--- src/rtl/id_ex_stage_reg_if.sv ---
// rtl/id_ex_stage_reg_if.sv - ID/EX stage bundle: ID-side capture inputs, EX-side registered outputs
// The stage consumes the slave view; the ID/EX driver side uses master.
interface id_ex_stage_reg_if #(
  parameter int DATA_WIDTH     = 32,
  parameter int REG_ADDR_WIDTH = 5
);
  logic                      stall;
  logic                      flush;
  logic                      in_valid;
  logic [DATA_WIDTH-1:0]     in_rs_data;
  logic [DATA_WIDTH-1:0]     in_rt_data;
  logic [DATA_WIDTH-1:0]     in_imm;
  logic [REG_ADDR_WIDTH-1:0] in_rs;
  logic [REG_ADDR_WIDTH-1:0] in_rt;
  logic [REG_ADDR_WIDTH-1:0] in_rd;
  logic [1:0]                in_alu_op;
  logic [5:0]                in_funct;
  logic                      in_alu_src;
  logic                      in_reg_dst;
  logic                      in_reg_write;
  logic                      in_mem_read;
  logic                      in_mem_write;
  logic                      in_mem_to_reg;
  logic                      in_branch;

  logic [3:0]                operation;
  logic [DATA_WIDTH-1:0]     data_0;
  logic [DATA_WIDTH-1:0]     data_1;
  logic [DATA_WIDTH-1:0]     store_data;
  logic [REG_ADDR_WIDTH-1:0] rs_q;
  logic [REG_ADDR_WIDTH-1:0] rt_q;
  logic [REG_ADDR_WIDTH-1:0] write_reg;
  logic                      reg_write;
  logic                      mem_read;
  logic                      mem_write;
  logic                      mem_to_reg;
  logic                      branch;
  logic                      valid;
  logic                      illegal_op;
  logic                      hazard_stall;

  modport master (
    output stall, flush, in_valid, in_rs_data, in_rt_data, in_imm,
           in_rs, in_rt, in_rd, in_alu_op, in_funct, in_alu_src, in_reg_dst,
           in_reg_write, in_mem_read, in_mem_write, in_mem_to_reg, in_branch,
    input  operation, data_0, data_1, store_data, rs_q, rt_q, write_reg,
           reg_write, mem_read, mem_write, mem_to_reg, branch, valid,
           illegal_op, hazard_stall
  );

  modport slave (
    input  stall, flush, in_valid, in_rs_data, in_rt_data, in_imm,
           in_rs, in_rt, in_rd, in_alu_op, in_funct, in_alu_src, in_reg_dst,
           in_reg_write, in_mem_read, in_mem_write, in_mem_to_reg, in_branch,
    output operation, data_0, data_1, store_data, rs_q, rt_q, write_reg,
           reg_write, mem_read, mem_write, mem_to_reg, branch, valid,
           illegal_op, hazard_stall
  );
endinterface

--- src/rtl/id_ex_stage_reg.sv ---
// rtl/id_ex_stage_reg.sv - ID/EX pipeline register with ALU-control decode and load-use detect
// Priority on each edge: reset, flush, stall (hold), then load or bubble.
module id_ex_stage_reg #(
  parameter int DATA_WIDTH     = 32,
  parameter int REG_ADDR_WIDTH = 5
) (
  input logic               clock,
  input logic               reset,
  id_ex_stage_reg_if.slave  bus
);

  localparam logic [3:0] OP_AND = 4'b0000;
  localparam logic [3:0] OP_OR  = 4'b0001;
  localparam logic [3:0] OP_ADD = 4'b0010;
  localparam logic [3:0] OP_SUB = 4'b0110;
  localparam logic [3:0] OP_SLT = 4'b0111;
  localparam logic [3:0] OP_NOR = 4'b1100;

  logic [3:0]                dec_op;
  logic                      dec_illegal;
  logic [REG_ADDR_WIDTH-1:0] sel_write_reg;

  logic [3:0]                op_q;
  logic [DATA_WIDTH-1:0]     data_0_q;
  logic [DATA_WIDTH-1:0]     data_1_q;
  logic [DATA_WIDTH-1:0]     store_data_q;
  logic [REG_ADDR_WIDTH-1:0] rs_r;
  logic [REG_ADDR_WIDTH-1:0] rt_r;
  logic [REG_ADDR_WIDTH-1:0] write_reg_q;
  logic                      reg_write_q;
  logic                      mem_read_q;
  logic                      mem_write_q;
  logic                      mem_to_reg_q;
  logic                      branch_q;
  logic                      valid_q;
  logic                      illegal_q;

  always_comb begin
    dec_op      = OP_AND;
    dec_illegal = 1'b0;
    case (bus.in_alu_op)
      2'b00: dec_op = OP_ADD;
      2'b01: dec_op = OP_SUB;
      2'b10: begin
        case (bus.in_funct)
          6'b100000: dec_op = OP_ADD;
          6'b100010: dec_op = OP_SUB;
          6'b100100: dec_op = OP_AND;
          6'b100101: dec_op = OP_OR;
          6'b101010: dec_op = OP_SLT;
          6'b100111: dec_op = OP_NOR;
          default:   dec_illegal = 1'b1;
        endcase
      end
      default: dec_illegal = 1'b1;
    endcase
  end

  assign sel_write_reg = bus.in_reg_dst ? bus.in_rd : bus.in_rt;

  always_ff @(posedge clock) begin
    if (reset || bus.flush || (!bus.stall && !bus.in_valid)) begin
      op_q         <= '0;
      data_0_q     <= '0;
      data_1_q     <= '0;
      store_data_q <= '0;
      rs_r         <= '0;
      rt_r         <= '0;
      write_reg_q  <= '0;
      reg_write_q  <= 1'b0;
      mem_read_q   <= 1'b0;
      mem_write_q  <= 1'b0;
      mem_to_reg_q <= 1'b0;
      branch_q     <= 1'b0;
      valid_q      <= 1'b0;
      illegal_q    <= 1'b0;
    end else if (!bus.stall) begin
      op_q         <= dec_op;
      data_0_q     <= bus.in_rs_data;
      data_1_q     <= bus.in_alu_src ? bus.in_imm : bus.in_rt_data;
      store_data_q <= bus.in_rt_data;
      rs_r         <= bus.in_rs;
      rt_r         <= bus.in_rt;
      write_reg_q  <= sel_write_reg;
      // Writes to $0 are dropped here so downstream forwarding never sees them.
      reg_write_q  <= bus.in_reg_write && (sel_write_reg != '0) && !dec_illegal;
      mem_read_q   <= bus.in_mem_read && !dec_illegal;
      mem_write_q  <= bus.in_mem_write && !dec_illegal;
      mem_to_reg_q <= bus.in_mem_to_reg;
      branch_q     <= bus.in_branch;
      valid_q      <= 1'b1;
      illegal_q    <= dec_illegal;
    end
  end

  assign bus.operation  = op_q;
  assign bus.data_0     = data_0_q;
  assign bus.data_1     = data_1_q;
  assign bus.store_data = store_data_q;
  assign bus.rs_q       = rs_r;
  assign bus.rt_q       = rt_r;
  assign bus.write_reg  = write_reg_q;
  assign bus.reg_write  = reg_write_q;
  assign bus.mem_read   = mem_read_q;
  assign bus.mem_write  = mem_write_q;
  assign bus.mem_to_reg = mem_to_reg_q;
  assign bus.branch     = branch_q;
  assign bus.valid      = valid_q;
  assign bus.illegal_op = illegal_q;

  // Ungated by stall/flush: ID decides how to react to the request.
  assign bus.hazard_stall = valid_q && mem_read_q && (rt_r != '0) && bus.in_valid &&
                            ((rt_r == bus.in_rs) || (rt_r == bus.in_rt));

endmodule

--- src/flat_wrapper.sv ---
// flat-port wrapper written by rule: the top's interface ports become plain ports
module id_ex_stage_reg_flat 
#(
  parameter int DATA_WIDTH     = 32,
  parameter int REG_ADDR_WIDTH = 5
)
  (clock, reset, bus_stall, bus_flush, bus_in_valid, bus_in_rs_data, bus_in_rt_data, bus_in_imm, bus_in_rs, bus_in_rt, bus_in_rd, bus_in_alu_op, bus_in_funct, bus_in_alu_src, bus_in_reg_dst, bus_in_reg_write, bus_in_mem_read, bus_in_mem_write, bus_in_mem_to_reg, bus_in_branch, bus_operation, bus_data_0, bus_data_1, bus_store_data, bus_rs_q, bus_rt_q, bus_write_reg, bus_reg_write, bus_mem_read, bus_mem_write, bus_mem_to_reg, bus_branch, bus_valid, bus_illegal_op, bus_hazard_stall);
  id_ex_stage_reg_if #(.DATA_WIDTH(DATA_WIDTH), .REG_ADDR_WIDTH(REG_ADDR_WIDTH)) bus_i ();
  input logic clock;
  input logic reset;
  input wire logic [$bits(bus_i.stall)-1:0] bus_stall;
  input wire logic [$bits(bus_i.flush)-1:0] bus_flush;
  input wire logic [$bits(bus_i.in_valid)-1:0] bus_in_valid;
  input wire logic [$bits(bus_i.in_rs_data)-1:0] bus_in_rs_data;
  input wire logic [$bits(bus_i.in_rt_data)-1:0] bus_in_rt_data;
  input wire logic [$bits(bus_i.in_imm)-1:0] bus_in_imm;
  input wire logic [$bits(bus_i.in_rs)-1:0] bus_in_rs;
  input wire logic [$bits(bus_i.in_rt)-1:0] bus_in_rt;
  input wire logic [$bits(bus_i.in_rd)-1:0] bus_in_rd;
  input wire logic [$bits(bus_i.in_alu_op)-1:0] bus_in_alu_op;
  input wire logic [$bits(bus_i.in_funct)-1:0] bus_in_funct;
  input wire logic [$bits(bus_i.in_alu_src)-1:0] bus_in_alu_src;
  input wire logic [$bits(bus_i.in_reg_dst)-1:0] bus_in_reg_dst;
  input wire logic [$bits(bus_i.in_reg_write)-1:0] bus_in_reg_write;
  input wire logic [$bits(bus_i.in_mem_read)-1:0] bus_in_mem_read;
  input wire logic [$bits(bus_i.in_mem_write)-1:0] bus_in_mem_write;
  input wire logic [$bits(bus_i.in_mem_to_reg)-1:0] bus_in_mem_to_reg;
  input wire logic [$bits(bus_i.in_branch)-1:0] bus_in_branch;
  output wire logic [$bits(bus_i.operation)-1:0] bus_operation;
  output wire logic [$bits(bus_i.data_0)-1:0] bus_data_0;
  output wire logic [$bits(bus_i.data_1)-1:0] bus_data_1;
  output wire logic [$bits(bus_i.store_data)-1:0] bus_store_data;
  output wire logic [$bits(bus_i.rs_q)-1:0] bus_rs_q;
  output wire logic [$bits(bus_i.rt_q)-1:0] bus_rt_q;
  output wire logic [$bits(bus_i.write_reg)-1:0] bus_write_reg;
  output wire logic [$bits(bus_i.reg_write)-1:0] bus_reg_write;
  output wire logic [$bits(bus_i.mem_read)-1:0] bus_mem_read;
  output wire logic [$bits(bus_i.mem_write)-1:0] bus_mem_write;
  output wire logic [$bits(bus_i.mem_to_reg)-1:0] bus_mem_to_reg;
  output wire logic [$bits(bus_i.branch)-1:0] bus_branch;
  output wire logic [$bits(bus_i.valid)-1:0] bus_valid;
  output wire logic [$bits(bus_i.illegal_op)-1:0] bus_illegal_op;
  output wire logic [$bits(bus_i.hazard_stall)-1:0] bus_hazard_stall;
  assign bus_i.stall = bus_stall;
  assign bus_i.flush = bus_flush;
  assign bus_i.in_valid = bus_in_valid;
  assign bus_i.in_rs_data = bus_in_rs_data;
  assign bus_i.in_rt_data = bus_in_rt_data;
  assign bus_i.in_imm = bus_in_imm;
  assign bus_i.in_rs = bus_in_rs;
  assign bus_i.in_rt = bus_in_rt;
  assign bus_i.in_rd = bus_in_rd;
  assign bus_i.in_alu_op = bus_in_alu_op;
  assign bus_i.in_funct = bus_in_funct;
  assign bus_i.in_alu_src = bus_in_alu_src;
  assign bus_i.in_reg_dst = bus_in_reg_dst;
  assign bus_i.in_reg_write = bus_in_reg_write;
  assign bus_i.in_mem_read = bus_in_mem_read;
  assign bus_i.in_mem_write = bus_in_mem_write;
  assign bus_i.in_mem_to_reg = bus_in_mem_to_reg;
  assign bus_i.in_branch = bus_in_branch;
  assign bus_operation = bus_i.operation;
  assign bus_data_0 = bus_i.data_0;
  assign bus_data_1 = bus_i.data_1;
  assign bus_store_data = bus_i.store_data;
  assign bus_rs_q = bus_i.rs_q;
  assign bus_rt_q = bus_i.rt_q;
  assign bus_write_reg = bus_i.write_reg;
  assign bus_reg_write = bus_i.reg_write;
  assign bus_mem_read = bus_i.mem_read;
  assign bus_mem_write = bus_i.mem_write;
  assign bus_mem_to_reg = bus_i.mem_to_reg;
  assign bus_branch = bus_i.branch;
  assign bus_valid = bus_i.valid;
  assign bus_illegal_op = bus_i.illegal_op;
  assign bus_hazard_stall = bus_i.hazard_stall;
  id_ex_stage_reg #(.DATA_WIDTH(DATA_WIDTH), .REG_ADDR_WIDTH(REG_ADDR_WIDTH)) u_core (.clock(clock), .reset(reset), .bus(bus_i));
endmodule
--- config.mk ---
export PLATFORM = asap7
export DESIGN_NAME = id_ex_stage_reg_flat
export DESIGN_NICKNAME = d
export VERILOG_FILES = /design/src/rtl/id_ex_stage_reg_if.sv /design/src/rtl/id_ex_stage_reg.sv /design/src/flat_wrapper.sv
export SDC_FILE = /design/constraint.sdc
export NUM_CORES = 1
export LEC_CHECK = 0
export CORE_UTILIZATION = 50
export CORNER = BC
export CTS_CLUSTER_SIZE = 25
export DETAILED_ROUTE_END_ITERATION = 7
export DONT_BUFFER_PORTS = 1
export PLACE_DENSITY_LB_ADDON = 0.08
export SKIP_CTS_REPAIR_TIMING = 1
export SYNTH_ARGS = -nofsm -noshare
export SYNTH_HDL_FRONTEND = slang
export SYNTH_SLANG_ARGS = --single-unit
--- constraint.sdc ---
# times in ps, capacitances in fF
create_clock -name clock -period 120 [get_ports clock]
set_input_delay 6 -clock clock [delete_from_list [all_inputs] [get_ports clock]]
set_output_delay 6 -clock clock [all_outputs]
set_load 1 [all_outputs]
# After elaboration in Yosys (flattened, before gate mapping)
# Cells that the tools add are included.
[op_classes]
n_eq_ne = 10
muxes = 6
n_reduce_logical = 20
[op_table]
columns = ["op", "count"]
rows = [
  ["equality test 6 bit (second input constant)", 6],
  ["two-way mux 32 bit", 1],
  ["one-hot mux 4 bit (5 select lines)", 1],
  ["one-hot mux 4 bit (3 select lines)", 1],
  ["equality test 5 bit", 2],
  ["nonzero test 5 bit", 2],
  ["logical AND 1 bit", 9],
  ["OR reduction 6 bit", 1],
  ["two-way mux 5 bit", 1],
  ["zero test 1 bit", 3],
  ["logical OR 1 bit", 3],
  ["equality test 2 x 1 -> 1 bit (second input constant)", 1],
  ["equality test 2 bit (second input constant)", 1],
  ["zero test 2 bit", 1],
  ["one-hot mux 1 bit (2 select lines)", 1],
  ["OR reduction 2 bit", 1],
  ["two-way mux 1 bit", 1],
]
[totals]
regBits = 122
inputBits = 131
output_inout_bits = 123
word_cells = 50

# Longest topological paths before layout
[logic_depth]
ltp_word = 6
ltp_mapped = 6
ltp_nobuf = 4

# Least setup slack after synthesis
# Ideal clock, no wire load.
[synth_path]
path_kind = "register -> output"
start = "register u_core.rt_r[2] (netlist: u_core.bus.rt_q[2])"
end = "output bus_hazard_stall"
arrival_ps = 112.8
required_time_ps = 114.0
path_slack_ps = 1.2
path_stages_with_launch = 4
path_buffers = 0
cell_sequence = "DFFHQNx1 XNOR2x2 OR5x1 AOI21x1"
[synth_via]
elab_chain_len = 4
word_cells_on_any_way = 7
cone_classes = "2 x eq/ne; 5 x reduce/logical"
[synth_lines]
columns = ["element", "line", "text"]
rows = [
  ["start: declaration", "id_ex_stage_reg.sv:28", "logic [REG_ADDR_WIDTH-1:0] rt_r;"],
  ["start signal: assignment", "id_ex_stage_reg.sv:83", "rt_r <= bus.in_rt;"],
  ["nonzero test 5 bit", "id_ex_stage_reg.sv:112", "assign bus.hazard_stall = valid_q && mem_read_q && (rt_r != '0) && bus.in_valid &&"],
  ["logical AND 1 bit (2 in series)", "id_ex_stage_reg.sv:112", ""],
  ["logical AND 1 bit *", "id_ex_stage_reg.sv:112", ""],
  ["end: declaration", "flat_wrapper.sv:43", "output wire logic [$bits(bus_i.hazard_stall)-1:0] bus_hazard_stall;"],
]
# Mark *: on every way between the ends. The rest lies on a longest branch, timed or not.

# Worst setup path after layout
[layout_path]
start = "register u_core.rt_r[0] (netlist: u_core.bus.rt_q[0])"
end = "output bus_hazard_stall"
# The elaborated chain is that of the path after synthesis.

==> flow_summary.json <==
{
  "path_class": "reg -> out",
  "tightest_slew_ps": 212,
  "detail_route.iter0.violations": 188,
  "layout-drive-gt1-share_pct": 58.7,
  "ios": 254,
  "antennaDiodeCount": 0,
  "outcome": "finished with violations",
  "clockPowerShare_pct": 46.9,
  "sw_frac_of_total_pct": 21.0,
  "drc": 0,
  "clock_skew_ps": 0,
  "design_area_sq_um": 101,
  "rsz0062_at_grt": "yes",
  "cp_max_fo": 4,
  "grt_overflow": 0,
  "numCtsBuffers": 17,
  "leakagePower_nw": 72.1,
  "grt_pass1_vias": 5264,
  "min_period_ps": 188,
  "slew_headroom_pct": 33.8,
  "layout_commonest_cell": "BUFx2",
  "wl_m2_um": 655,
  "p_total_mw": 4.02,
  "combPwrFrac_pct": 12.5,
  "start_util_pct": 51.7,
  "final_cell_mix": "161 x BUFx2, 125 x INVx1, 121 x DFFHQNx1, 118 x OA211x2, 78 x OR2x2",
  "netlist_instances": 658,
  "wl_um": 1970,
  "final_nets": 962,
  "endpoint_kind": "primary output",
  "max-vdd-ir-drop_v": 0.0119,
  "portBuffers": 0,
  "dpl_cell_area_sq_um": 81.6,
  "ys_seq_elements": 122,
  "wl_m3_um": 823,
  "die_y_um": 14.8,
  "seq_area_frac_synth_pct": 43.7,
  "holdWs_ps": -37.4,
  "ant_nets": 0,
  "p_per_area_mw_per_mm2": 39700,
  "via_per_inst": 6.76,
  "setup-tns-final_ps": -124,
  "dpl.hpwl_um": 1300,
  "core_area_sq_um": 158,
  "p_sw_mw": 0.847,
  "avgSynthCellArea_sq_um": 0.124,
  "synth_nets": 789,
  "synth-warning-count": 1,
  "critical_path_arrival_ps": 182,
  "required_ps": 114,
  "internal_power_mw": 3.18,
  "grt_usage_pct": 9.90,
  "max-cap-violations": 0,
  "hold_viol": 87,
  "grt_pass1_wl_um": 2680,
  "fmax_ghz": 5.31,
  "fill_cells": 846,
  "tritoncts": "built",
  "wl_per_cell_um": 2.10,
  "ctsRootBufferMaster": "BUFx4",
  "synth_area_sq_um": 81.4,
  "clkLatencyLatePin_ps": 60,
  "h-tree-depth": 4,
  "p_seq_share_pct": 40.6,
  "timing.final.ws_setup_ps": -68.2,
  "die-area_sq_um": 218,
  "dr.pass1.iters": 4,
  "grt_max_degree": 159,
  "setup_viol": 7,
  "place_ws_ps": -22.2,
  "fp-row-count": 46,
  "ys_types": 24,
  "gp_congestion": 0.579,
  "cts.clk_slew.worst_paths_ps": 11,
  "dieWidth_um": 14.8,
  "min_path_type": "in -> reg",
  "final_max_slew_viol_count": 0,
  "clock-sinks": 122,
  "vias": 6315,
  "worstSetupStartpointType": "flip-flop",
  "area_growth_pct": 24.4,
  "violations": "hold timing, setup timing",
  "max-clock-path-buffers": 2,
  "period_share_pct": 157,
  "wl_m4_um": 328
}
-- worst max-delay path, cell delays in order (launching register included) --
cell,delay (ps)
DFFHQNx1,47
XNOR2x2,28
OR5x1,34
AOI21x1,12
-- power groups by stage --
| stage | Combinational, mW | Clock [mW] | Sequential (mW) |
|---|---|---|---|
| 2_1_floorplan | 0.372 | 0 | 1.67 |
| 6_report | 0.505 | 1.89 | 1.63 |
| 5_1_grt | 0.525 | 1.96 | 1.63 |
| 3_3_place_gp | 0.348 | 0 | 1.68 |
| 4_1_cts | 0.352 | 1.91 | 1.63 |
| 3_5_place_dp | 0.350 | 0 | 1.68 |
-- cell families after synthesis --
group                     after synthesis  synth area share [%]
xor gates and xnor gates               10                  1.97
and+or+nand+nor                       178                  19.3
AOI/OAI and AO/OA                     171                  23.1
buffers and inverters                 177                  11.9
DFF                                   122                  43.7
-- per-layer routing --
metal | up-vias | GRT usage (%) | part of all wire (%)
M7 | - | 0 | 0
M6 | 0 | 0 | 0
M5 | 0 | 5.02 | 8.1
M4 | 146 | 8.19 | 17
M3 | 528 | 16.3 | 42
M2 | 3169 | 20.0 | 33
M1 | 2472 | - | -
-- final timing paths --
check | startpoint | end | slack (ps) | cells past startpoint
worst max-delay path | u_core.bus.rt_q[0]$_SDFFE_PP0N_ | bus_hazard_stall | -68 | 3
worst min-delay path | bus_stall | u_core.bus.data_1[30]$_SDFFE_PP0N_ | -37 | 1
worst max register to register | u_core.bus.data_1[4]$_SDFFE_PP0N_ | u_core.bus.data_1[4]$_SDFFE_PP0N_ | 12 | 4
worst min register to register | u_core.bus.illegal_op$_SDFFE_PP0N_ | u_core.bus.illegal_op$_SDFFE_PP0N_ | 49 | 3
-- Yosys cell counts --
master	n	area (sq um)
AND2x2	44	3.85
AND3x1	5	0.437
AND4x1	4	0.408
AND5x1	1	0.117
AO21x1	41	3.59
AO221x1	1	0.146
AOI211x1	1	0.175
AOI21x1	2	0.233
BUFx2	36	2.62
BUFx6f	9	1.31
DFFHQNx1	122	35.6
INVx1	131	5.73
INVx2	1	0.0583
NAND2x1	41	3.59
NOR2x1	1	0.0875
OA211x2	118	13.8
OA21x2	6	0.612
OA33x2	1	0.146
OAI21x1	1	0.117
OR2x2	78	6.82
OR3x1	1	0.0875
OR4x1	1	0.102
OR5x1	2	0.233
XNOR2x2	10	1.60
-- stage by stage --
| step | cells | utilization (%) | hold slack [ps] |
|---|---|---|---|
| 6_report | 934 | 64.3 | -37.4 |
| 5_1_grt | 934 | 64.3 | -36.3 |
| 4_1_cts | 748 | 55.3 | -43.1 |
| 3_5_place_dp | 718 | 51.8 | 20.7 |
| 3_3_place_gp | 718 | 51.8 | 20.8 |
| 2_1_floorplan | 658 | - | 19.9 |
-- layout make-up --
class                           instances  area, sq um  area share (%)
Tap cell                               92         2.68            2.65
Multi-Input combinational cell        359         36.1            35.7
Timing Repair Buffer                  199         15.4            15.2
Sequential cell                       122         35.6            35.1
Clock buffer                           27         5.39            5.33
Inverter                              132         5.88            5.80
Clock inverter                          3        0.219           0.216
Note: power is estimated with default switching activity, not from simulation.
